This run uses the IHP SG13G2 PDK with a modified .lib file. The gates' delay, capacitance and power values were changed, so the results differ from those of the original IHP SG13G2. The other PDK files (.lef, .gds, wire RC) are unchanged.

## src/rtl/snpu_rnd_harvester.sv

```systemverilog
// snpu_rnd_harvester
// Reader for the SNPU random banks. Scans the banks round-robin, freezes each
// one long enough for its output mux to settle, captures the 16-bit word,
// von Neumann debiases it pair by pair and packs surviving bits into bytes on
// a valid/ready stream. A repetition test on captured words latches a sticky
// health failure and parks the reader.
module snpu_rnd_harvester #(
    parameter int N_BANKS   = 32,
    parameter int ADDR_W    = 5,
    parameter int WORD_W    = 16,
    parameter int SETTLE    = 3,
    parameter int REP_LIMIT = 8
) (
    input  logic              clk,
    input  logic              rst,
    input  logic              en,
    output logic              freeze,
    output logic [ADDR_W-1:0] addr,
    input  logic [WORD_W-1:0] rnd_word,
    output logic [7:0]        out_data,
    output logic              out_valid,
    input  logic              out_ready,
    output logic              health_fail
);

    localparam int PAIRS  = WORD_W / 2;
    localparam int PAIR_W = (PAIRS > 1) ? $clog2(PAIRS) : 1;
    localparam int SET_W  = (SETTLE > 1) ? $clog2(SETTLE) : 1;
    localparam int REP_W  = $clog2(REP_LIMIT + 1);

    typedef enum logic [2:0] {
        S_IDLE,
        S_ARM,
        S_HOLD,
        S_CAPTURE,
        S_DEBIAS,
        S_FAIL
    } state_t;

    state_t              state;
    state_t              state_next;
    logic [SET_W-1:0]    settle_cnt;
    logic [PAIR_W-1:0]   pair_idx;
    logic [WORD_W-1:0]   word;
    logic [WORD_W-1:0]   last_word;
    logic [REP_W-1:0]    rep_cnt;
    logic [7:0]          acc;
    logic [2:0]          bit_cnt;

    logic [1:0]          pair;
    logic                keep;
    logic                bit_val;
    logic                slot_free;
    logic                byte_done;
    logic                stall;
    logic                last_pair;
    logic [REP_W-1:0]    rep_next;
    logic                rep_trip;
    logic [ADDR_W-1:0]   addr_inc;

    // Debias decode, byte-slot availability and repetition-test lookahead
    always_comb begin
        pair      = word[{pair_idx, 1'b0} +: 2];
        keep      = pair[1] ^ pair[0];
        bit_val   = pair[1];
        slot_free = !out_valid || out_ready;
        // The eighth kept bit goes straight into out_data, so a full byte
        // never sits in acc; if the slot is busy the pair is simply retried.
        byte_done = keep && (bit_cnt == 3'd7);
        stall     = (state == S_DEBIAS) && byte_done && !slot_free;
        last_pair = (pair_idx == PAIR_W'(PAIRS - 1));
        rep_next  = (rnd_word == last_word) ? rep_cnt + 1'b1 : REP_W'(1);
        rep_trip  = (rep_next >= REP_W'(REP_LIMIT));
        addr_inc  = (addr == ADDR_W'(N_BANKS - 1)) ? '0 : addr + 1'b1;
    end

    // Next-state selection for the scan sequence
    always_comb begin
        state_next = state;
        case (state)
            S_IDLE:    if (en) state_next = S_ARM;
            S_ARM:     state_next = S_HOLD;
            S_HOLD:    if (settle_cnt == SET_W'(SETTLE - 1)) state_next = S_CAPTURE;
            S_CAPTURE: state_next = rep_trip ? S_FAIL : S_DEBIAS;
            S_DEBIAS:  if (!stall && last_pair) state_next = en ? S_ARM : S_IDLE;
            S_FAIL:    state_next = S_FAIL;
            default:   state_next = S_IDLE;
        endcase
    end

    // State register, settle counter and registered freeze (high in HOLD and CAPTURE)
    always_ff @(posedge clk or posedge rst) begin
        if (rst) begin
            state      <= S_IDLE;
            settle_cnt <= '0;
            freeze     <= 1'b0;
        end else begin
            state      <= state_next;
            settle_cnt <= (state == S_HOLD) ? settle_cnt + 1'b1 : '0;
            freeze     <= (state_next == S_HOLD) || (state_next == S_CAPTURE);
        end
    end

    // Word capture, repetition test, sticky health flag and bank advance
    always_ff @(posedge clk or posedge rst) begin
        if (rst) begin
            word        <= '0;
            last_word   <= '0;
            rep_cnt     <= '0;
            health_fail <= 1'b0;
            addr        <= '0;
        end else if (state == S_CAPTURE) begin
            word      <= rnd_word;
            last_word <= rnd_word;
            rep_cnt   <= rep_next;
            if (rep_trip) begin
                health_fail <= 1'b1;
            end else begin
                addr <= addr_inc;
            end
        end
    end

    // Pair walk and bit accumulation; a stalled pair leaves everything untouched
    always_ff @(posedge clk or posedge rst) begin
        if (rst) begin
            pair_idx <= '0;
            acc      <= '0;
            bit_cnt  <= '0;
        end else if (state == S_CAPTURE) begin
            pair_idx <= '0;
        end else if ((state == S_DEBIAS) && !stall) begin
            pair_idx <= last_pair ? '0 : pair_idx + 1'b1;
            if (keep) begin
                acc     <= {acc[6:0], bit_val};
                bit_cnt <= byte_done ? 3'd0 : bit_cnt + 1'b1;
            end
        end
    end

    // Output slot: load a completed byte, otherwise retire an accepted one
    always_ff @(posedge clk or posedge rst) begin
        if (rst) begin
            out_data  <= '0;
            out_valid <= 1'b0;
        end else if ((state == S_DEBIAS) && byte_done && slot_free) begin
            out_data  <= {acc[6:0], bit_val};
            out_valid <= 1'b1;
        end else if (out_valid && out_ready) begin
            out_valid <= 1'b0;
        end
    end

endmodule
```

## config.mk

```make
export PLATFORM = ihp-sg13g2
export DESIGN_NAME = snpu_rnd_harvester
export DESIGN_NICKNAME = d
export VERILOG_FILES = /design/src/rtl/snpu_rnd_harvester.sv
export SDC_FILE = /design/constraint.sdc
export NUM_CORES = 1
export LEC_CHECK = 0
export BUFFER_PORTS_ARGS = -buffer_cell sg13g2_buf_1
export CORE_ASPECT_RATIO = 0.9
export CORE_MARGIN = 20
export CORE_UTILIZATION = 25
export DETAILED_ROUTE_END_ITERATION = 7
export LIB_FILES = /design/modified/sg13g2_stdcell_typ_1p20V_25C.lib
export SLEW_MARGIN = 10
export SYNTH_ARGS = -nofsm -noshare
export SYNTH_HDL_FRONTEND = slang
export SYNTH_SLANG_ARGS = --single-unit
```

## constraint.sdc

```tcl
create_clock -name clk -period 2.7 [get_ports clk]
set_clock_uncertainty 0.2 [all_clocks]
set_input_delay 0.405 -clock clk [delete_from_list [all_inputs] [get_ports clk]]
set_output_delay 0.405 -clock clk [all_outputs]
set_load 0.02 [all_outputs]
```

## ihp-sg13g2_excerpts/config.mk

```make
# From ihp-sg13g2/config.mk (excerpt)
# The design's config.mk overrides what is set with ?=.
export DONT_USE_CELLS += \
sg13g2_lgcp_1 \
sg13g2_sighold \
sg13g2_slgcp_1 \
sg13g2_dfrbp_2
export MIN_ROUTING_LAYER    ?= Metal2
export MAX_ROUTING_LAYER    ?= Metal5
```

## ihp-sg13g2_excerpts/tech.lef

```lef
# From ihp-sg13g2/lef/sg13g2_tech.lef (excerpt)
LAYER Metal1
  TYPE ROUTING ;
  DIRECTION HORIZONTAL ;
  PITCH 0.42 ;
  WIDTH 0.16 ;
END Metal1
LAYER Metal2
  TYPE ROUTING ;
  DIRECTION VERTICAL ;
  PITCH 0.48 ;
  WIDTH 0.20 ;
END Metal2
LAYER Metal3
  TYPE ROUTING ;
  DIRECTION HORIZONTAL ;
  PITCH 0.42 ;
  WIDTH 0.20 ;
END Metal3
LAYER Metal4
  TYPE ROUTING ;
  DIRECTION VERTICAL ;
  PITCH 0.48 ;
  WIDTH 0.20 ;
END Metal4
LAYER Metal5
  TYPE ROUTING ;
  DIRECTION HORIZONTAL ;
  PITCH 0.42 ;
  WIDTH 0.20 ;
END Metal5
# From ihp-sg13g2/lef/sg13g2_stdcell.lef (excerpt)
SITE CoreSite
  CLASS CORE ;
  SIZE 0.48 BY 3.78 ;
END CoreSite
```

## ihp-sg13g2_excerpts/setRC.tcl

```tcl
# From ihp-sg13g2/setRC.tcl (excerpt)
# kohm/um and pF/um, for estimates until the routed wires are extracted.
set_layer_rc -layer Metal2 -resistance 2.53519E-03 -capacitance 1.69121E-04
set_layer_rc -layer Metal3 -resistance 1.54329E-03 -capacitance 1.82832E-04
set_layer_rc -layer Metal4 -resistance 6.31424E-04 -capacitance 1.66454E-04
set_layer_rc -layer Metal5 -resistance 6.84051E-04 -capacitance 8.57431E-05
set_wire_rc -signal -resistance 2.07259E-03 -capacitance 1.73072E-04
set_wire_rc -clock -resistance 2.48603E-03 -capacitance 1.44812E-04
```

## ihp-sg13g2_excerpts/modified/cells.lib

```liberty
/* modified .lib: these are not the original PDK's values */
/* An excerpt, not the whole library; the values are the modified ones that the flow read. Cells:
   for some kinds of gate, the type with the most instances after synthesis of the first run. Some
   cells of the worst setup path after synthesis of the first run are included. Delay tables are
   given for some arcs of that path, cut to the rows and columns near its slews and loads. Where
   several tables fit an arc's edges, the slowest sets its delay; tables that set no delay on this
   path are left out. The other tables are samples, cut to their first index points. Everything else
   is left out. */
/* /design/modified/sg13g2_stdcell_typ_1p20V_25C.lib (modified) */
library (sg13g2_stdcell_typ_1p20V_25C) {
  delay_model : table_lookup;
  capacitive_load_unit (1,pf);
  leakage_power_unit : "1pW";
  time_unit : "1ns";
  voltage_unit : "1V";
  nom_voltage : 1.2;
  power_lut_template (POWER_7x7ds1) {
    variable_1 : input_transition_time;
    variable_2 : total_output_net_capacitance;
  }
  lu_table_template (TIMING_DELAY_7x7ds1) {
    variable_1 : input_net_transition;
    variable_2 : total_output_net_capacitance;
  }
  power_lut_template (passive_POWER_7x1ds1) {
    variable_1 : input_transition_time;
  }
  cell (sg13g2_a21oi_1) {
    area : 9.072;
    cell_leakage_power : 139.662;
    pin (Y) {
      direction : "output";
      function : "!((A1*A2)+B1)";
      max_capacitance : 0.3;
      timing () {
        related_pin : "A1";
        timing_sense : negative_unate;
        timing_type : combinational;
        cell_rise (TIMING_DELAY_7x7ds1) {
          index_1 ("0.0186, 0.0966, 0.174");
          index_2 ("0.001, 0.0234");
          values ( \
            "0.0497248, 0.189425", \
            "0.0770067, 0.223832", \
            "0.0919408, 0.252759" \
          );
        }
      }
    }
    pin (A1) {
      direction : "input";
      capacitance : 0.0036167;
    }
    pin (A2) {
      direction : "input";
      capacitance : 0.00365939;
    }
    pin (B1) {
      direction : "input";
      capacitance : 0.00345395;
    }
  }
  cell (sg13g2_and2_1) {
    area : 9.072;
    cell_leakage_power : 162.38;
    pin (X) {
      direction : "output";
      function : "(A*B)";
      max_capacitance : 0.3;
      timing () {
        related_pin : "A";
        timing_sense : positive_unate;
        timing_type : combinational;
        cell_rise (TIMING_DELAY_7x7ds1) {
          index_1 ("0.0186, 0.0966");
          index_2 ("0.001, 0.0234, 0.039");
          values ( \
            "0.0696124, 0.141836, 0.187724", \
            "0.103412, 0.176657, 0.222466" \
          );
        }
      }
    }
    pin (A) {
      direction : "input";
      capacitance : 0.00256799;
    }
    pin (B) {
      direction : "input";
      capacitance : 0.00256148;
    }
  }
  cell (sg13g2_buf_8) {
    area : 23.5872;
    cell_leakage_power : 893.57;
    pin (X) {
      direction : "output";
      function : "A";
      max_capacitance : 2.4;
      timing () {
        related_pin : "A";
        timing_sense : positive_unate;
        timing_type : combinational;
        cell_rise (TIMING_DELAY_7x7ds1) {
          index_1 ("0.0966, 0.174");
          index_2 ("0.001, 0.1872, 0.312");
          values ( \
            "0.0955521, 0.171049, 0.215641", \
            "0.120642, 0.198141, 0.242638" \
          );
        }
      }
    }
    pin (A) {
      direction : "input";
      capacitance : 0.00839446;
    }
  }
  cell (sg13g2_dfrbpq_1) {
    area : 48.9888;
    cell_leakage_power : 745.353;
    pin (Q) {
      direction : "output";
      function : "IQ";
      max_capacitance : 0.3;
      timing () {
        related_pin : "CLK";
        timing_sense : non_unate;
        timing_type : rising_edge;
        cell_rise (TIMING_DELAY_7x7ds1) {
          index_1 ("0.0186, 0.0966");
          index_2 ("0.001, 0.0234");
          values ( \
            "0.221963, 0.31461", \
            "0.275314, 0.368777" \
          );
        }
      }
    }
    pin (CLK) {
      direction : "input";
      capacitance : 0.00299125;
      internal_power () {
        rise_power (passive_POWER_7x1ds1) {
          index_1 ("0.0186, 0.0966, 0.174");
          values ( \
            "0.0113782, 0.0109803, 0.0110075" \
          );
        }
      }
    }
    pin (D) {
      direction : "input";
      capacitance : 0.00153319;
    }
    pin (RESET_B) {
      direction : "input";
      capacitance : 0.00549359;
    }
    ff (IQ,IQN) {
      clear : "RESET_B'";
      clocked_on : "CLK";
      next_state : "D";
    }
  }
  cell (sg13g2_inv_1) {
    area : 5.4432;
    cell_leakage_power : 124.116;
    pin (Y) {
      direction : "output";
      function : "!(A)";
      max_capacitance : 0.3;
      timing () {
        related_pin : "A";
        timing_sense : negative_unate;
        timing_type : combinational;
        cell_rise (TIMING_DELAY_7x7ds1) {
          index_1 ("0.0186, 0.0966, 0.174");
          index_2 ("0.001, 0.0234, 0.039");
          values ( \
            "0.0273511, 0.112913, 0.170422", \
            "0.0529784, 0.169414, 0.229215", \
            "0.0657809, 0.21417, 0.280945" \
          );
        }
      }
    }
    pin (A) {
      direction : "input";
      capacitance : 0.00326889;
    }
  }
  cell (sg13g2_mux2_1) {
    area : 18.144;
    cell_leakage_power : 339.948;
    pin (X) {
      direction : "output";
      function : "(!S*A0)+(S*A1)";
      max_capacitance : 0.3;
      timing () {
        related_pin : "S";
        timing_sense : negative_unate;
        timing_type : combinational;
        when : "(A0 * !A1)";
        cell_fall (TIMING_DELAY_7x7ds1) {
          index_1 ("0.0186, 0.0966");
          index_2 ("0.001, 0.0234");
          values ( \
            "0.131677, 0.19445", \
            "0.163392, 0.226097" \
          );
        }
      }
      internal_power () {
        related_pin : "S";
        rise_power (POWER_7x7ds1) {
          index_1 ("0.0186, 0.0966");
          index_2 ("0.001, 0.0234, 0.039");
          values ( \
            "0.00762449, 0.00794419, 0.00796729", \
            "0.00754776, 0.00785125, 0.00790031" \
          );
        }
      }
    }
    pin (A0) {
      direction : "input";
      capacitance : 0.00339227;
    }
    pin (A1) {
      direction : "input";
      capacitance : 0.00351922;
    }
    pin (S) {
      direction : "input";
      capacitance : 0.00616138;
    }
  }
  cell (sg13g2_nand2_1) {
    area : 7.2576;
    cell_leakage_power : 153.554;
    pin (Y) {
      direction : "output";
      function : "!(A*B)";
      max_capacitance : 0.3;
    }
    pin (A) {
      direction : "input";
      capacitance : 0.00337654;
    }
    pin (B) {
      direction : "input";
      capacitance : 0.0034844;
    }
  }
  cell (sg13g2_nand3_1) {
    area : 9.072;
    pin (Y) {
      direction : "output";
      function : "!(A*B*C)";
      max_capacitance : 0.3;
      timing () {
        related_pin : "C";
        timing_sense : negative_unate;
        timing_type : combinational;
        cell_fall (TIMING_DELAY_7x7ds1) {
          index_1 ("0.174, 0.3294");
          index_2 ("0.001, 0.0234");
          values ( \
            "0.113873, 0.285209", \
            "0.140504, 0.336789" \
          );
        }
      }
    }
    pin (A) {
      direction : "input";
      capacitance : 0.00336933;
    }
    pin (B) {
      direction : "input";
      capacitance : 0.0035211;
    }
    pin (C) {
      direction : "input";
      capacitance : 0.00348563;
    }
  }
  cell (sg13g2_nor2_1) {
    area : 7.2576;
    cell_leakage_power : 135.995;
    pin (Y) {
      direction : "output";
      function : "!(A+B)";
      max_capacitance : 0.3;
    }
    pin (A) {
      direction : "input";
      capacitance : 0.0031319;
    }
    pin (B) {
      direction : "input";
      capacitance : 0.00300663;
    }
  }
  cell (sg13g2_nor3_2) {
    area : 16.3296;
    pin (Y) {
      direction : "output";
      function : "!(A+B+C)";
      max_capacitance : 0.6;
      timing () {
        related_pin : "C";
        timing_sense : negative_unate;
        timing_type : combinational;
        cell_rise (TIMING_DELAY_7x7ds1) {
          index_1 ("0.0966, 0.174, 0.3294");
          index_2 ("0.001, 0.0468");
          values ( \
            "0.0917762, 0.373347", \
            "0.110604, 0.413751", \
            "0.136472, 0.492107" \
          );
        }
      }
    }
    pin (A) {
      direction : "input";
      capacitance : 0.00593248;
    }
    pin (B) {
      direction : "input";
      capacitance : 0.00592435;
    }
    pin (C) {
      direction : "input";
      capacitance : 0.00573901;
    }
  }
  cell (sg13g2_o21ai_1) {
    area : 9.072;
    cell_leakage_power : 113.976;
    pin (Y) {
      direction : "output";
      function : "!((A1+A2)*B1)";
      max_capacitance : 0.3;
      timing () {
        related_pin : "A1";
        timing_sense : negative_unate;
        timing_type : combinational;
        cell_rise (TIMING_DELAY_7x7ds1) {
          index_1 ("0.0186, 0.0966");
          index_2 ("0.001, 0.0234");
          values ( \
            "0.0695152, 0.232572", \
            "0.0991622, 0.266273" \
          );
        }
      }
    }
    pin (A1) {
      direction : "input";
      capacitance : 0.00465274;
    }
    pin (A2) {
      direction : "input";
      capacitance : 0.00461003;
    }
    pin (B1) {
      direction : "input";
      capacitance : 0.00442929;
    }
  }
  cell (sg13g2_or2_1) {
    area : 9.072;
    cell_leakage_power : 144.768;
    pin (X) {
      direction : "output";
      function : "(A+B)";
      max_capacitance : 0.3;
      timing () {
        related_pin : "A";
        timing_sense : positive_unate;
        timing_type : combinational;
        cell_rise (TIMING_DELAY_7x7ds1) {
          index_1 ("0.0186, 0.0966, 0.174");
          index_2 ("0.001, 0.0234, 0.039");
          values ( \
            "0.0862411, 0.187182, 0.253634", \
            "0.143102, 0.244843, 0.311376", \
            "0.17977, 0.282842, 0.349313" \
          );
        }
      }
    }
    pin (A) {
      direction : "input";
      capacitance : 0.00372781;
    }
    pin (B) {
      direction : "input";
      capacitance : 0.00346865;
    }
  }
  cell (sg13g2_xnor2_1) {
    area : 14.5152;
    cell_leakage_power : 282.412;
    pin (Y) {
      direction : "output";
      function : "!(A^B)";
      max_capacitance : 0.3;
      internal_power () {
        related_pin : "B";
        rise_power (POWER_7x7ds1) {
          index_1 ("0.0186, 0.0966, 0.174");
          index_2 ("0.001, 0.0234");
          values ( \
            "0.00882967, 0.00879298", \
            "0.00845539, 0.00863038", \
            "0.00846159, 0.00864586" \
          );
        }
      }
    }
    pin (A) {
      direction : "input";
      capacitance : 0.00713967;
    }
    pin (B) {
      direction : "input";
      capacitance : 0.00646215;
    }
  }
  cell (sg13g2_xor2_1) {
    area : 14.5152;
    pin (X) {
      direction : "output";
      function : "(A^B)";
      max_capacitance : 0.3;
      timing () {
        related_pin : "A";
        timing_sense : non_unate;
        timing_type : combinational;
        cell_rise (TIMING_DELAY_7x7ds1) {
          index_1 ("0.0186, 0.0966, 0.174");
          index_2 ("0.001, 0.0234, 0.039");
          values ( \
            "0.0886766, 0.287907, 0.42436", \
            "0.131883, 0.337888, 0.474785", \
            "0.158324, 0.379961, 0.518004" \
          );
        }
      }
    }
    pin (A) {
      direction : "input";
      capacitance : 0.00729649;
    }
    pin (B) {
      direction : "input";
      capacitance : 0.00652222;
    }
  }
}
```

# results with the modified .lib
Yosys cells after proc, flatten, opt, wreduce, memory -nomap -nowiden
Cells that the tools add are included.
{"block": "word_totals", "ff_bits": 54, "in_bits": 20, "output_inout_bits": 16, "elab_cells": 67}
{"block": "classes", "addsub": 5, "order_cmp": 1, "n_eq_ne": 12, "shift": 1, "mux": 15, "bitwise_logic": 3, "n_reduce_logical": 18}
{"operator": "3-bit two-way mux", "count": 7}
{"operator": "3-bit case mux with 6 select lines", "count": 1}
{"operator": "16-bit == test", "count": 1}
{"operator": "16-bit by 5-bit variable part select with 2-bit output", "count": 1}
{"operator": "3-bit by 2-bit == test with 1-bit output (second input constant)", "count": 4}
{"operator": "3-bit == test (second input constant)", "count": 4}
{"operator": "1-bit logical AND", "count": 7}
{"operator": "3-bit by 1-bit adder with 3-bit output (second input constant)", "count": 2}
{"operator": "5-bit by 1-bit adder with 5-bit output (second input constant)", "count": 1}
{"operator": "5-bit == test (second input constant)", "count": 1}
{"operator": "5-bit two-way mux", "count": 1}
{"operator": "4-bit by 1-bit adder with 4-bit output (second input constant)", "count": 1}
{"operator": "4-bit greater-or-equal comparator (second input constant)", "count": 1}
{"operator": "1-bit two-way mux", "count": 4}
{"operator": "4-bit two-way mux", "count": 1}
{"operator": "2-bit AND reduction", "count": 2}
{"operator": "2-bit nonzero test", "count": 2}
{"operator": "3-bit by 1-bit == test with 1-bit output (second input constant)", "count": 1}
{"operator": "1-bit zero test", "count": 3}
{"operator": "3-bit zero test", "count": 1}
{"operator": "3-bit AND reduction", "count": 1}
{"operator": "2-bit by 1-bit adder with 2-bit output (second input constant)", "count": 1}
{"operator": "2-bit == test (second input constant)", "count": 1}
{"operator": "1-bit logical OR", "count": 2}
{"operator": "other kinds (3)", "count": 4}

Logic depth before layout (Yosys ltp)
Gate-level depths: netlist of the first run.
{"block": "logic_depth", "ltp_word": 11, "ltp_mapped": 8, "ltp_nobuf": 6}

Worst setup path before layout of the first run
OpenSTA, ideal clock, no wires.
{"block": "synth_timing", "path_kind": "reg-to-reg", "startpoint": "register pair_idx[1]", "endpoint": "register out_data[0]", "setup_ps": 173, "arrival_time_ps": 1747, "required_ps": 2327, "slack_ps": 580, "stages_incl_launch_ff": 9, "path_buffers": 2, "synth_period_minus_slack_ps": 2120, "cell_sequence": "dfrbpq_1 buf_16 mux4_1 mux2_2 xor2_1 nand3_1 nor3_2 buf_8 mux2_1"}
{"block": "synth_via", "elab_chain_len": 5}
{"element": "from (decl)", "line_no": "43", "source": "logic [PAIR_W-1:0] pair_idx;"}
{"element": "from (signal assigned)", "line_no": "133", "source": "pair_idx <= last_pair ? '0 : pair_idx + 1'b1;"}
{"element": "16-bit by 5-bit variable part select with 2-bit output (*)", "line_no": "63", "source": "pair = word[{pair_idx, 1'b0} +: 2];"}
{"element": "1-bit bitwise XOR", "line_no": "64", "source": "keep = pair[1] ^ pair[0];"}
{"element": "1-bit logical AND", "line_no": "69", "source": "byte_done = keep && (bit_cnt == 3'd7);"}
{"element": "1-bit logical AND (2 in a row)", "line_no": "146", "source": "end else if ((state == S_DEBIAS) && byte_done && slot_free) begin"}
{"element": "to (signal assigned)", "line_no": "147", "source": "out_data <= {acc[6:0], bit_val};"}
{"element": "to (decl)", "line_no": "20", "source": "output logic [7:0] out_data,"}
Every way passes the cells marked *; elsewhere a longest branch is shown, timed or not.
A chain may end at the register's enable or synchronous reset.

Worst setup path in the final report of the first run
{"block": "layout_timing", "startpoint": "register pair_idx[0]", "endpoint": "register out_data[6]"}
{"block": "layout_via", "elab_chain_len": 5}
{"element": "16-bit by 5-bit variable part select with 2-bit output", "line_no": "63"}
{"element": "1-bit bitwise XOR", "line_no": "64"}
{"element": "1-bit logical AND", "line_no": "69"}
{"element": "1-bit logical AND (2 in a row)", "line_no": "146"}
No other way between the ends.

Cells and area after synthesis of the first run, for the excerpt's cell types
{"cell": "dfrbpq_1", "count": 53, "area_um2": 2596.4}
{"cell": "mux2_1", "count": 33, "area_um2": 598.8}
{"cell": "xnor2_1", "count": 25, "area_um2": 362.9}
{"cell": "nand2_1", "count": 10, "area_um2": 72.6}
{"cell": "nor2_1", "count": 9, "area_um2": 65.3}
{"cell": "o21ai_1", "count": 8, "area_um2": 72.6}
{"cell": "inv_1", "count": 8, "area_um2": 43.5}
{"cell": "a21oi_1", "count": 6, "area_um2": 54.4}
{"cell": "nand3_1", "count": 4, "area_um2": 36.3}
{"cell": "buf_8", "count": 2, "area_um2": 47.2}
{"cell": "xor2_1", "count": 2, "area_um2": 29.0}
{"cell": "and2_1", "count": 2, "area_um2": 18.1}
{"cell": "or2_1", "count": 2, "area_um2": 18.1}
{"cell": "nor3_2", "count": 1, "area_um2": 16.3}
{"cell": "types not in the excerpt (13)", "count": 35, "area_um2": 531.6}
{"cell": "total", "count": 200, "area_um2": 4563.2}

Slew, load and delay along the worst setup path after synthesis of the first run
OpenSTA, ideal clock, no wires.
{"block": "synth_launch", "path_kind": "reg-to-reg", "launch_clk_at_ns": 0.0000}
{"cell": "dfrbpq_1", "arc": "CLK to Q", "edge_in_out": "rise to rise", "input_transition_ns": 0.0000, "fanout": 1, "load_pF": 0.0170, "arc_delay_ns": 0.2752}
{"cell": "buf_16", "arc": "A to X", "edge_in_out": "rise to rise", "input_transition_ns": 0.1115, "fanout": 8, "load_pF": 0.0543, "arc_delay_ns": 0.1113}
{"cell": "mux4_1", "arc": "S0 to X", "edge_in_out": "rise to fall", "input_transition_ns": 0.0321, "fanout": 1, "load_pF": 0.0035, "arc_delay_ns": 0.2000}
{"cell": "mux2_2", "arc": "A1 to X", "edge_in_out": "fall to fall", "input_transition_ns": 0.0379, "fanout": 3, "load_pF": 0.0141, "arc_delay_ns": 0.1432}
{"cell": "xor2_1", "arc": "A to X", "edge_in_out": "fall to rise", "input_transition_ns": 0.0507, "fanout": 5, "load_pF": 0.0184, "arc_delay_ns": 0.2633}
{"cell": "nand3_1", "arc": "C to Y", "edge_in_out": "rise to fall", "input_transition_ns": 0.2702, "fanout": 5, "load_pF": 0.0210, "arc_delay_ns": 0.2974}
{"cell": "nor3_2", "arc": "C to Y", "edge_in_out": "fall to rise", "input_transition_ns": 0.2397, "fanout": 1, "load_pF": 0.0085, "arc_delay_ns": 0.1751}
{"cell": "buf_8", "arc": "A to X", "edge_in_out": "rise to rise", "input_transition_ns": 0.1587, "fanout": 9, "load_pF": 0.0528, "arc_delay_ns": 0.1372}
{"cell": "mux2_1", "arc": "S to X", "edge_in_out": "rise to fall", "input_transition_ns": 0.0460, "fanout": 1, "load_pF": 0.0015, "arc_delay_ns": 0.1443}
{"block": "synth_capture", "arrival_time_ns": 1.7470, "required_ns": 2.3268, "slack_ns": 0.5798}

# results with the modified .lib
==> out/summary.md, run 1 <==
## Synthesis
• **main area contributors after synthesis** sg13g2_dfrbpq_1 (57%), sg13g2_mux2_1 (13%), sg13g2_xnor2_1 (8.0%)
• **number of synthesized register bits** 53
• **sequential area share after synthesis** 56.9%
• **number of unique standard cell types used by synthesis** 27
• **synthesized instance count** 200
• **average cell area after synthesis** 22.8 sq um
• **area fraction of the dominant cell type after synthesis** 56.9%
• **cell area after synthesis** 4560 sq um
• **number of warning messages in the yosys log** 1
• **syn_nets** 220
• **library cell with the largest summed area after synthesis** sg13g2_dfrbpq_1
• **primary flip-flop cell chosen by synthesis mapping** sg13g2_dfrbpq_1

## CTS
• **Post-CTS Hold Buffers** 0
• **buffer levels on the longest clock path** 2
• **Clock Tree Root** sg13g2_buf_8
• **sink count of the clock tree** 53
• **CTS resizes** 0
• **post-CTS setup-driven buffer insertion count** 0
• **CTS HTree Levels** 3
• **clock slew at the register clock pins of the worst setup and hold paths** 0.03 ns
• **clock tree from TritonCTS** done
• **TritonCTS buffer count** 9
• **worst-skew pair later-pin latency** 0.18 ns

## STA
• **setup repair after global routing missed its margin** false
• **post-layout minimum cycle time** 2.38 ns
• **setup total negative slack** 0 ns
• **post-route fraction of the period consumed by the critical path** 88.2%
• **worst-margin pin slew** 0.373 ns
• **number of max-slew violations in the final report** 0
• **number of max-fanout violations in the final report** 0
• **headroom to the max-slew limit** 85.1%
• **Finish-stage setup viols** 0
• **Final Hold Fails** 0
• **highest attainable clock frequency** 420 MHz

## Floorplanning
• **tapcell count** 0
• **starting density of the core** 25.7%
• **die height** 168 microns
• **full die area** 30,700 sq um
• **Die Wd** 182 microns
• **standard-cell row count** 33
• **boundary pin count** 36
• **core footprint** 17,700 sq um

## Min path
• **instance count along the most critical hold path** 1
• **Worst Hold Endpoint** out_data[5]$_DFFE_PP0P_
• **Hold Path Class** register to register
• **startpoint of the worst hold path** out_data[5]$_DFFE_PP0P_

## Setup path
• **sort of element at the start of the critical path** register
• **CP required** 2.51 ns
• **worst r2r path cells** 7
• **R2R setup slack** 0.32 ns
• **largest fanout of any net on the critical path** 8
• **Data arrival, critical path** 2.19 ns
• **startpoint of the most critical register-to-register path** pair_idx[0]$_DFFE_PP0P_
• **Critical R2R Capture** out_data[6]$_DFFE_PP0P_
• **critical setup path kind** register to register
• **CP endpoint kind** register

## Placement
• **Cell Count Post-Placement** 246
• **routability congestion estimate from global placement** 0.495
• **# port buffers** 35
• **Detailed Place HPWL** 5.59 mm

## Cells and area
• **commonest cells after routing, fill and taps aside** sg13g2_dfrbpq_1 (53), sg13g2_buf_1 (51), sg13g2_mux2_1 (33)
• **Antenna diodes** 0
• **Finished Layout Cells** 258
• **Filler Cells Inserted** 1,176
• **layout-stage area growth over the synthesis result** 10.8%
• **final core utilization** 28.5%
• **most common cell after layout, fill and taps aside** sg13g2_dfrbpq_1
• **fraction of layout instances using a drive strength above 1** 5.43%
• **number of nets in the layout** 277

## Routing
• **per-cell via count in the routed design** 6.05
• **initial drt markers** 70
• **number of routed nets with antenna violations** 0
• **length of routed Metal3 wiring** 3.50 mm
• **DRC violation count after routing** 0
• **routed wire length on Metal4** 12 microns
• **wire length on Metal2** 3.48 mm
• **routed len/inst** 27.1 microns
• **via count** 1,560
• **First-pass DRT Iterations** 4
• **total routed wirelength** 6.99 mm

## Global route
• **Overall Global Routing Usage** 3.28%
• **GR Overflow Total** 0
• **number of antenna violations at the first check in global routing** 0
• **first-pass GRT wire length** 11.3 mm
• **largest net degree at the start of global routing** 9
• **via count of the first global-routing pass** 1,725

## Pwr
• **Leak Pwr** 1470 nW
• **power density over the cells** 297 nW/um^2
• **worst-case vdd ir drop** 1090 uV

## Job
• **number of max-cap violations** 0

## Status
• **run status** completed

## metal layers
layer / track usage [%] / vias to the layer above / part of all wire [%]
Metal1: - / 863 / -
Metal2: 7.51 / 691 / 50
Metal3: 5.77 / 6 / 50
Metal4: 0 / 0 / 0.17
Metal5: 0 / - / 0
## worst max path at each step
stage,cells after the start,slack [ns],end,startpoint
2_1_floorplan,1,0.37,acc[0]$_DFFE_PP0P_,rst
3_5_place_dp,7,0.33,out_data[6]$_DFFE_PP0P_,pair_idx[0]$_DFFE_PP0P_
6_report,7,0.32,out_data[6]$_DFFE_PP0P_,pair_idx[0]$_DFFE_PP0P_
3_3_place_gp,7,0.41,out_data[4]$_DFFE_PP0P_,pair_idx[0]$_DFFE_PP0P_
5_1_grt,7,0.20,out_data[2]$_DFFE_PP0P_,pair_idx[0]$_DFFE_PP0P_
4_1_cts,7,0.32,out_data[6]$_DFFE_PP0P_,pair_idx[0]$_DFFE_PP0P_
## kinds of logic after synthesis
family / share of synthesized area (%)
buf+inv: 3.30
compound gates: 3.30
flops: 56.9
xor+xnor: 8.59
simple gates: 10.6
mux: 17.3
## cells in the mapped netlist, types with 4 or more instances
cell             count
sg13g2_mux2_1       33
sg13g2_nand3_1       4
sg13g2_dfrbpq_1     53
sg13g2_a21oi_1       6
sg13g2_o21ai_1       8
sg13g2_mux4_1        4
sg13g2_inv_1         8
sg13g2_nor2b_1       4
sg13g2_xnor2_1      25
sg13g2_nor2_1        9
sg13g2_nand4_1       9
sg13g2_nand2_1      10
sg13g2_nor3_1        4
## sequential cells by signal, indices dropped and copies added (netlist names)
signal       count
state            3
pair_idx         3
out_data         8
health_fail      1
bit_cnt          3
last_word       16
settle_cnt       2
out_valid        1
addr             5
acc              7
rep_cnt          4
## power by group
group	switching, mW	internal [mW]	total (mW)
Sequential	0.00729	1.08	1.09
Combinational	0.0254	0.0190	0.0445
Clock	0.189	0.183	0.373
Total	0.221	1.28	1.50
## layout make-up
class | instances | area, sq um | area share (%)
clock buffers | 9 | 212 | 4.20
repair buffers | 51 | 370 | 7.32
clock inverters | 3 | 16.3 | 0.323
inverters | 8 | 43.5 | 0.861
multi-input cells | 134 | 1820 | 35.9
flip-flops and latches | 53 | 2600 | 51.4
## worst max-delay path, stage by stage, from the launching register on
cell	delay [ns]
sg13g2_dfrbpq_1	0.47
sg13g2_mux4_1	0.30
sg13g2_mux2_1	0.12
sg13g2_xor2_1	0.28
sg13g2_nand3_1	0.20
sg13g2_nor3_2	0.16
sg13g2_buf_1	0.27
sg13g2_mux2_1	0.21
## per-stage QoR
step	area (sq um)	total power, mW	setup WS [ns]	hold slack, ns
6_report	5050	1.50	0.318	0.202
5_1_grt	5050	1.55	0.200	0.219
4_1_cts	5050	1.52	0.317	0.209
3_5_place_dp	4830	1.14	0.329	0.195
3_3_place_gp	4830	1.14	0.411	0.196
2_1_floorplan	4560	1.12	0.371	0.187
Note: power is estimated with default switching activity, not from simulation.
==> run 2, diff against run 1 <==
--- a/config.mk
+++ b/config.mk
@@ -8,7 +8,7 @@
 export BUFFER_PORTS_ARGS = -buffer_cell sg13g2_buf_1
 export CORE_ASPECT_RATIO = 0.9
 export CORE_MARGIN = 20
-export CORE_UTILIZATION = 25
+export CORE_UTILIZATION = 40
 export DETAILED_ROUTE_END_ITERATION = 7
 export LIB_FILES = /design/modified/sg13g2_stdcell_typ_1p20V_25C.lib
 export SLEW_MARGIN = 10
# results with the modified .lib
==> run 2 against run 1 <==
Compared with the run above: global-route usage is 1.3 points higher; combinational power is 2% higher; sequential power hardly changed; cell count is 0.39% lower; via count is 1.2% lower; final area is 1.7% lower; count of clock-buffer cells in the layout stayed put; worst hold slack worse by 0.017 ns; sequential share of layout area is 0.90 points higher; routed wire length is 2.1% lower; first-iteration DRC count is 4.3% lower; die area is 30% lower; largest power group unchanged.
==> out/summary.md, run 2 (synthesis results as in run 1) <==
## STA
• **number of max-slew violations in the final report** 0, unchanged
• **Finish-stage setup viols** 0, unchanged
• **post-route fraction of the period consumed by the critical path** 87.9%, -0.31 points
• **Final Hold Fails** 0, unchanged
• **Hold Worst Slack** 0.186 ns, -0.0167 ns
• **setup repair after global routing missed its margin** false
• **worst-margin pin slew** 0.378 ns, +0.00552 ns
• **number of max-fanout violations in the final report** 0, unchanged
• **setup total negative slack** 0 ns, unchanged
• **highest attainable clock frequency** 421 MHz, +0.35%
• **post-layout minimum cycle time** 2.37 ns, -0.00829 ns
• **headroom to the max-slew limit** 84.9%, -0.22 points

## Cells and area
• **Layout Cell Area excl Fill** 4970 sq um, -1.7%
• **commonest cells after routing, fill and taps aside** sg13g2_dfrbpq_1 (53), sg13g2_buf_1 (49), sg13g2_mux2_1 (33)
• **Finished Layout Cells** 257, -0.39%
• **largest reg by FF count** last_word
• **largest registers** last_word: 16 flops, out_data: 8 flops, acc: 7 flops
• **fraction of layout instances using a drive strength above 1** 5.84%, +0.41 points
• **Largest register FFs** 16, unchanged
• **Filler Cells Inserted** 648, -45%
• **number of nets in the layout** 276, -0.36%
• **Antenna diodes** 0, unchanged
• **most common cell after layout, fill and taps aside** sg13g2_dfrbpq_1
• **final core utilization** 45.0%, +16 points
• **layout-stage area growth over the synthesis result** 8.87%

## Setup path
• **sort of element at the start of the critical path** register
• **critical setup path kind** register to register
• **CP endpoint kind** register
• **largest fanout of any net on the critical path** 8, unchanged
• **CP required** 2.58 ns, +0.07 ns
• **Data arrival, critical path** 2.25 ns, +0.06 ns

## CTS
• **Clock Tree Root** sg13g2_buf_4
• **post-CTS setup-driven buffer insertion count** 0, unchanged
• **worst-skew pair later-pin latency** 0.24 ns, +0.06 ns
• **CTS resizes** 0, unchanged
• **Post-CTS Hold Buffers** 0, unchanged
• **CTS HTree Levels** 3, unchanged
• **sink count of the clock tree** 53, unchanged
• **clock tree from TritonCTS** done
• **clock slew at the register clock pins of the worst setup and hold paths** 0.05 ns, +0.02 ns
• **buffer levels on the longest clock path** 2, unchanged
• **TritonCTS buffer count** 9, unchanged

## Pwr
• **power density over the cells** 280 nW/um^2, -5.9%
• **worst-case vdd ir drop** 4920 uV, +350%
• **Leak Pwr** 714 nW, -51%

## Global route
• **first-pass GRT wire length** 10.9 mm, -3.6%
• **number of antenna violations at the first check in global routing** 0, unchanged
• **Metal4 Usage GRT** 0%, unchanged
• **Overall Global Routing Usage** 4.54%, +1.3 points
• **GR Overflow Total** 0, unchanged
• **busiest layer in global routing** Metal2
• **largest net degree at the start of global routing** 9, unchanged
• **Metal3 Track Usage GR** 7.66%, +1.9 points
• **via count of the first global-routing pass** 1,714, -0.64%
• **Global Route Metal2 Usage** 10.9%, +3.4 points

## Routing
• **total routed wirelength** 6.85 mm, -2.1%
• **per-cell via count in the routed design** 6.00, -0.77%
• **routed len/inst** 26.6 microns, -1.7%
• **initial drt markers** 67, -4.3%
• **DRC violation count after routing** 0, unchanged
• **First-pass DRT Iterations** 4, unchanged
• **number of routed nets with antenna violations** 0, unchanged
• **via count** 1,542, -1.2%

## Placement
• **routability congestion estimate from global placement** 0.501, +1.2%
• **instance area after placement** 4820 sq um, -0.11%
• **# port buffers** 35, unchanged
• **Cell Count Post-Placement** 245, -0.41%
• **Detailed Place HPWL** 5.28 mm, -5.5%

## Min path
• **Hold Path Class** primary input to register

## Job
• **number of max-cap violations** 0, unchanged

## Floorplanning
• **Die Wd** 153 microns, -16%
• **die height** 141 microns, -16%
• **core footprint** 11,000 sq um, -38%
• **boundary pin count** 36, unchanged
• **standard-cell row count** 26, -21%
• **full die area** 21,600 sq um, -30%
• **starting density of the core** 41.3%, +16 points
• **tapcell count** 0, unchanged

## Status
• **run status** completed

run 2: cell types whose count changed in the layout (fill, tap and decap cells not counted):
| cell | delta |
|---|---|
| sg13g2_buf_8 | -9 |
| sg13g2_buf_1 | -2 |
| sg13g2_buf_4 | +9 |
| sg13g2_buf_2 | +1 |
run 2: routing by layer:
| metal | wire, microns | up-vias |
|---|---|---|
| Metal1 | - | 861 |
| Metal2 | 3600 | 670 |
| Metal3 | 3160 | 8 |
| Metal4 | 75 | 3 |
| Metal5 | 13 | - |
run 2: layout make-up:
cell class | instances | area, sq um | area share [%]
Sequential cell | 53 | 2600 | 52.3
Clock buffer | 9 | 131 | 2.63
Inverter | 8 | 43.5 | 0.877
Timing Repair Buffer | 50 | 365 | 7.34
Clock inverter | 3 | 16.3 | 0.329
Multi-Input combinational cell | 134 | 1820 | 36.6
run 2: worst max-delay path, cell delays in order, from the launching register on:
cell and delay [ns]:
sg13g2_dfrbpq_1 0.48, sg13g2_mux4_1 0.30, sg13g2_mux2_1 0.12, sg13g2_xor2_1 0.28
sg13g2_nand3_1 0.21, sg13g2_nor3_2 0.14, sg13g2_buf_1 0.27, sg13g2_mux2_1 0.21
run 2: power by group:
part | switching, mW | internal [mW]
Combinational | 0.0263 | 0.0191
Clock | 0.171 | 0.0930
Sequential | 0.00749 | 1.07
Total | 0.205 | 1.19
run 2: path summary, 6_finish.rpt:
| check | start | end | slack (ns) | depth (start not counted) |
|---|---|---|---|---|
| min reg2reg | out_data[5]$_DFFE_PP0P_ | out_data[5]$_DFFE_PP0P_ | 0.21 | 1 |
| max reg2reg | pair_idx[0]$_DFFE_PP0P_ | out_data[4]$_DFFE_PP0P_ | 0.33 | 7 |
| min | rnd_word[5] | last_word[5]$_DFFE_PP0P_ | 0.19 | 2 |
| max in group asynchronous | rst | last_word[4]$_DFFE_PP0P_ | 1.37 | 4 |
| min in group asynchronous | rst | state[1]$_DFF_PP0_ | 0.47 | 2 |
| max | pair_idx[0]$_DFFE_PP0P_ | out_data[4]$_DFFE_PP0P_ | 0.33 | 7 |
run 2: through the flow:
stage / setup slack [ns] / total power, mW
2_1_floorplan: 0.371 / 1.12
3_3_place_gp: 0.406 / 1.14
3_5_place_dp: 0.321 / 1.14
4_1_cts: 0.289 / 1.40
5_1_grt: 0.133 / 1.43
6_report: 0.327 / 1.39
==> run 3, diff against run 2 <==
==> constraint.sdc (replaced) <==
create_clock -name clk -period 2.7 [get_ports clk]
set_clock_uncertainty 0.2 [all_clocks]
set_input_delay 0.135 -clock clk [delete_from_list [all_inputs] [get_ports clk]]
set_output_delay 0.135 -clock clk [all_outputs]
set_load 0.02 [all_outputs]
# results with the modified .lib
==> run 3 against run 2 <==
Compared with the run above: sequential share of layout area is 2.7 points lower; die area stayed put; register-to-register slack worse by 0.05 ns; count of clock-buffer cells in the layout stayed put; largest power group unchanged.
==> out/summary.md, run 3 (synthesis results as in run 1) <==
## CTS
• **TritonCTS buffer count** 9, unchanged
• **worst-skew pair later-pin latency** 0.24 ns, about the same
• **Clock Tree Root** sg13g2_buf_4
• **clock slew at the register clock pins of the worst setup and hold paths** 0.05 ns, about the same
• **CTS resizes** 0, unchanged
• **sink count of the clock tree** 53, unchanged
• **buffer levels on the longest clock path** 2, unchanged
• **CTS HTree Levels** 3, unchanged
• **clock tree from TritonCTS** done

## STA
• **post-route fraction of the period consumed by the critical path** 89.6%, +1.7 points
• **post-layout minimum cycle time** 2.42 ns, +0.0450 ns
• **highest attainable clock frequency** 414 MHz, -1.9%
• **final setup margin** 0.282 ns, -0.0450 ns
• **number of max-slew violations in the final report** 0, unchanged
• **setup total negative slack** 0 ns, unchanged
• **setup repair after global routing missed its margin** false
• **Hold Worst Slack** 0.0864 ns, -0.0992 ns
• **Finish-stage setup viols** 0, unchanged
• **headroom to the max-slew limit** 85.2%, +0.27 points
• **Final Hold Fails** 0, unchanged
• **worst-margin pin slew** 0.372 ns, -0.00682 ns
• **number of max-fanout violations in the final report** 0, unchanged

## Setup path
• **startpoint of the most critical register-to-register path** pair_idx[0]$_DFFE_PP0P_
• **CP required** 2.58 ns, about the same
• **critical setup path kind** register to register
• **Critical R2R Capture** out_data[2]$_DFFE_PP0P_
• **sort of element at the start of the critical path** register
• **worst r2r path cells** 7, unchanged
• **Data arrival, critical path** 2.30 ns, +0.05 ns
• **CP endpoint kind** register
• **R2R setup slack** 0.28 ns, -0.05 ns
• **largest fanout of any net on the critical path** 8, unchanged

## Floorplanning
• **Die Wd** 153 microns, unchanged
• **full die area** 21,600 sq um, unchanged
• **die height** 141 microns, unchanged
• **tapcell count** 0, unchanged
• **core footprint** 11,000 sq um, unchanged
• **boundary pin count** 36, unchanged
• **standard-cell row count** 26, unchanged
• **starting density of the core** 41.3%, unchanged

## Pwr
• **worst-case vdd ir drop** 2540 uV, -48%
• **fraction of power consumed by sequential logic** 77.1%, -0.6 points
• **power density over the cells** 267 nW/um^2, -4.5%
• **share of power burned in combinational logic** 4.1%, +0.8 points
• **part of the power in the clock network** 18.9%, about the same
• **sw frac** 14.7%, about the same
• **Psw** 206 uW, +0.88%
• **Leak Pwr** 692 nW, -3.0%
• **Power Internal** 1.20 mW, +0.81%

## Global route
• **Global Route Metal2 Usage** 11.0%, +0.065 points
• **busiest layer in global routing** Metal2
• **Overall Global Routing Usage** 4.66%, +0.11 points
• **GR Overflow Total** 0, unchanged
• **Metal4 Usage GRT** 0%, unchanged
• **largest net degree at the start of global routing** 9, unchanged
• **Metal3 Track Usage GR** 8.00%, +0.34 points
• **via count of the first global-routing pass** 1,797, +4.8%
• **first-pass GRT wire length** 11.3 mm, +4.0%
• **number of antenna violations at the first check in global routing** 0, unchanged

## Routing
• **routed len/inst** 25.5 microns, -4.4%
• **number of routed nets with antenna violations** 0, unchanged
• **via count** 1,621, +5.1%
• **First-pass DRT Iterations** 4, unchanged
• **initial drt markers** 57, -15%
• **per-cell via count in the routed design** 5.92, -1.4%
• **DRC violation count after routing** 0, unchanged
• **total routed wirelength** 6.98 mm, +2.0%

## Placement
• **routability congestion estimate from global placement** 0.502, +0.28%
• **worst slack at placement** 0.322 ns, +0.000567 ns
• **Detailed Place HPWL** 5.30 mm, +0.34%
• **# port buffers** 35, unchanged

## Cells and area
• **largest reg by FF count** last_word
• **largest registers** last_word: 16 flops, out_data: 8 flops, acc: 7 flops
• **Largest register FFs** 16, unchanged
• **Filler Cells Inserted** 626, -3.4%
• **most common cell after layout, fill and taps aside** sg13g2_dfrbpq_1
• **number of nets in the layout** 293, +6.2%
• **fraction of layout instances using a drive strength above 1** 5.11%, -0.73 points
• **commonest cells after routing, fill and taps aside** sg13g2_dfrbpq_1 (53), sg13g2_buf_1 (50), sg13g2_mux2_1 (33)
• **layout-stage area growth over the synthesis result** 14.9%
• **Antenna diodes** 0, unchanged

## Min path
• **instance count along the most critical hold path** 4, +2
• **Worst Hold Endpoint** out_valid$_DFFE_PP0P_
• **startpoint of the worst hold path** out_ready
• **Hold Path Class** primary input to register

## Status
• **run status** completed

## Job
• **number of max-cap violations** 0, unchanged

==> run 3: worst max-delay path, cell delays in order (launching register included) <==
cell             delay [ns]
sg13g2_dfrbpq_1        0.49
sg13g2_mux4_1          0.30
sg13g2_mux2_1          0.12
sg13g2_xor2_1          0.30
sg13g2_nand3_1         0.22
sg13g2_nor3_2          0.14
sg13g2_buf_1           0.27
sg13g2_mux2_1          0.21
==> run 3: metrics by stage <==
stage / area [sq um] / utilization, % / std cells / total power [mW]
2_1_floorplan: 4560 / - / 200 / 1.12
6_report: 5240 / 47.5 / 274 / 1.40
5_1_grt: 5240 / 47.5 / 274 / 1.44
3_5_place_dp: 4820 / 43.7 / 245 / 1.14
3_3_place_gp: 4820 / 43.7 / 245 / 1.14
4_1_cts: 5240 / 47.5 / 274 / 1.41
==> run 3: layout make-up <==
type	count	area (sq um)	area share [%]
clock buffers	9	131	2.49
flip-flops and latches	53	2600	49.5
repair buffers	67	640	12.2
multi-input cells	134	1820	34.6
inverters	8	43.5	0.830
clock inverters	3	16.3	0.311
==> run 3: power by group through the flow <==
stage	sequential, mW	combinational (mW)	clock (mW)
finish	1.08	0.0568	0.265
global route	1.08	0.0624	0.300
CTS	1.08	0.0572	0.277
detailed placement	1.10	0.0457	0
global placement	1.10	0.0444	0
floorplan	1.10	0.0285	0
==> run 3: repair_timing <==
action                    CTS  global route
setup buffers               0             0
hold buffers               17             0
hold endpoints to repair   17             0
==> run 3: layer usage <==
layer	share of wire, %	routed length, microns
Metal5	0.072	5
Metal4	0.53	37
Metal3	46	3230
Metal2	53	3710
==> run 3: worst max path at each step <==
stage,start,endpoint,slack (ns),cells past startpoint
finish,pair_idx[0]$_DFFE_PP0P_,out_data[2]$_DFFE_PP0P_,0.28,7
global route,pair_idx[0]$_DFFE_PP0P_,out_data[2]$_DFFE_PP0P_,0.16,7
CTS,pair_idx[0]$_DFFE_PP0P_,out_data[2]$_DFFE_PP0P_,0.28,7
detailed placement,pair_idx[0]$_DFFE_PP0P_,out_data[2]$_DFFE_PP0P_,0.32,7
global placement,pair_idx[0]$_DFFE_PP0P_,out_data[1]$_DFFE_PP0P_,0.40,7
floorplan,pair_idx[1]$_DFFE_PP0P_,out_data[0]$_DFFE_PP0P_,0.58,8
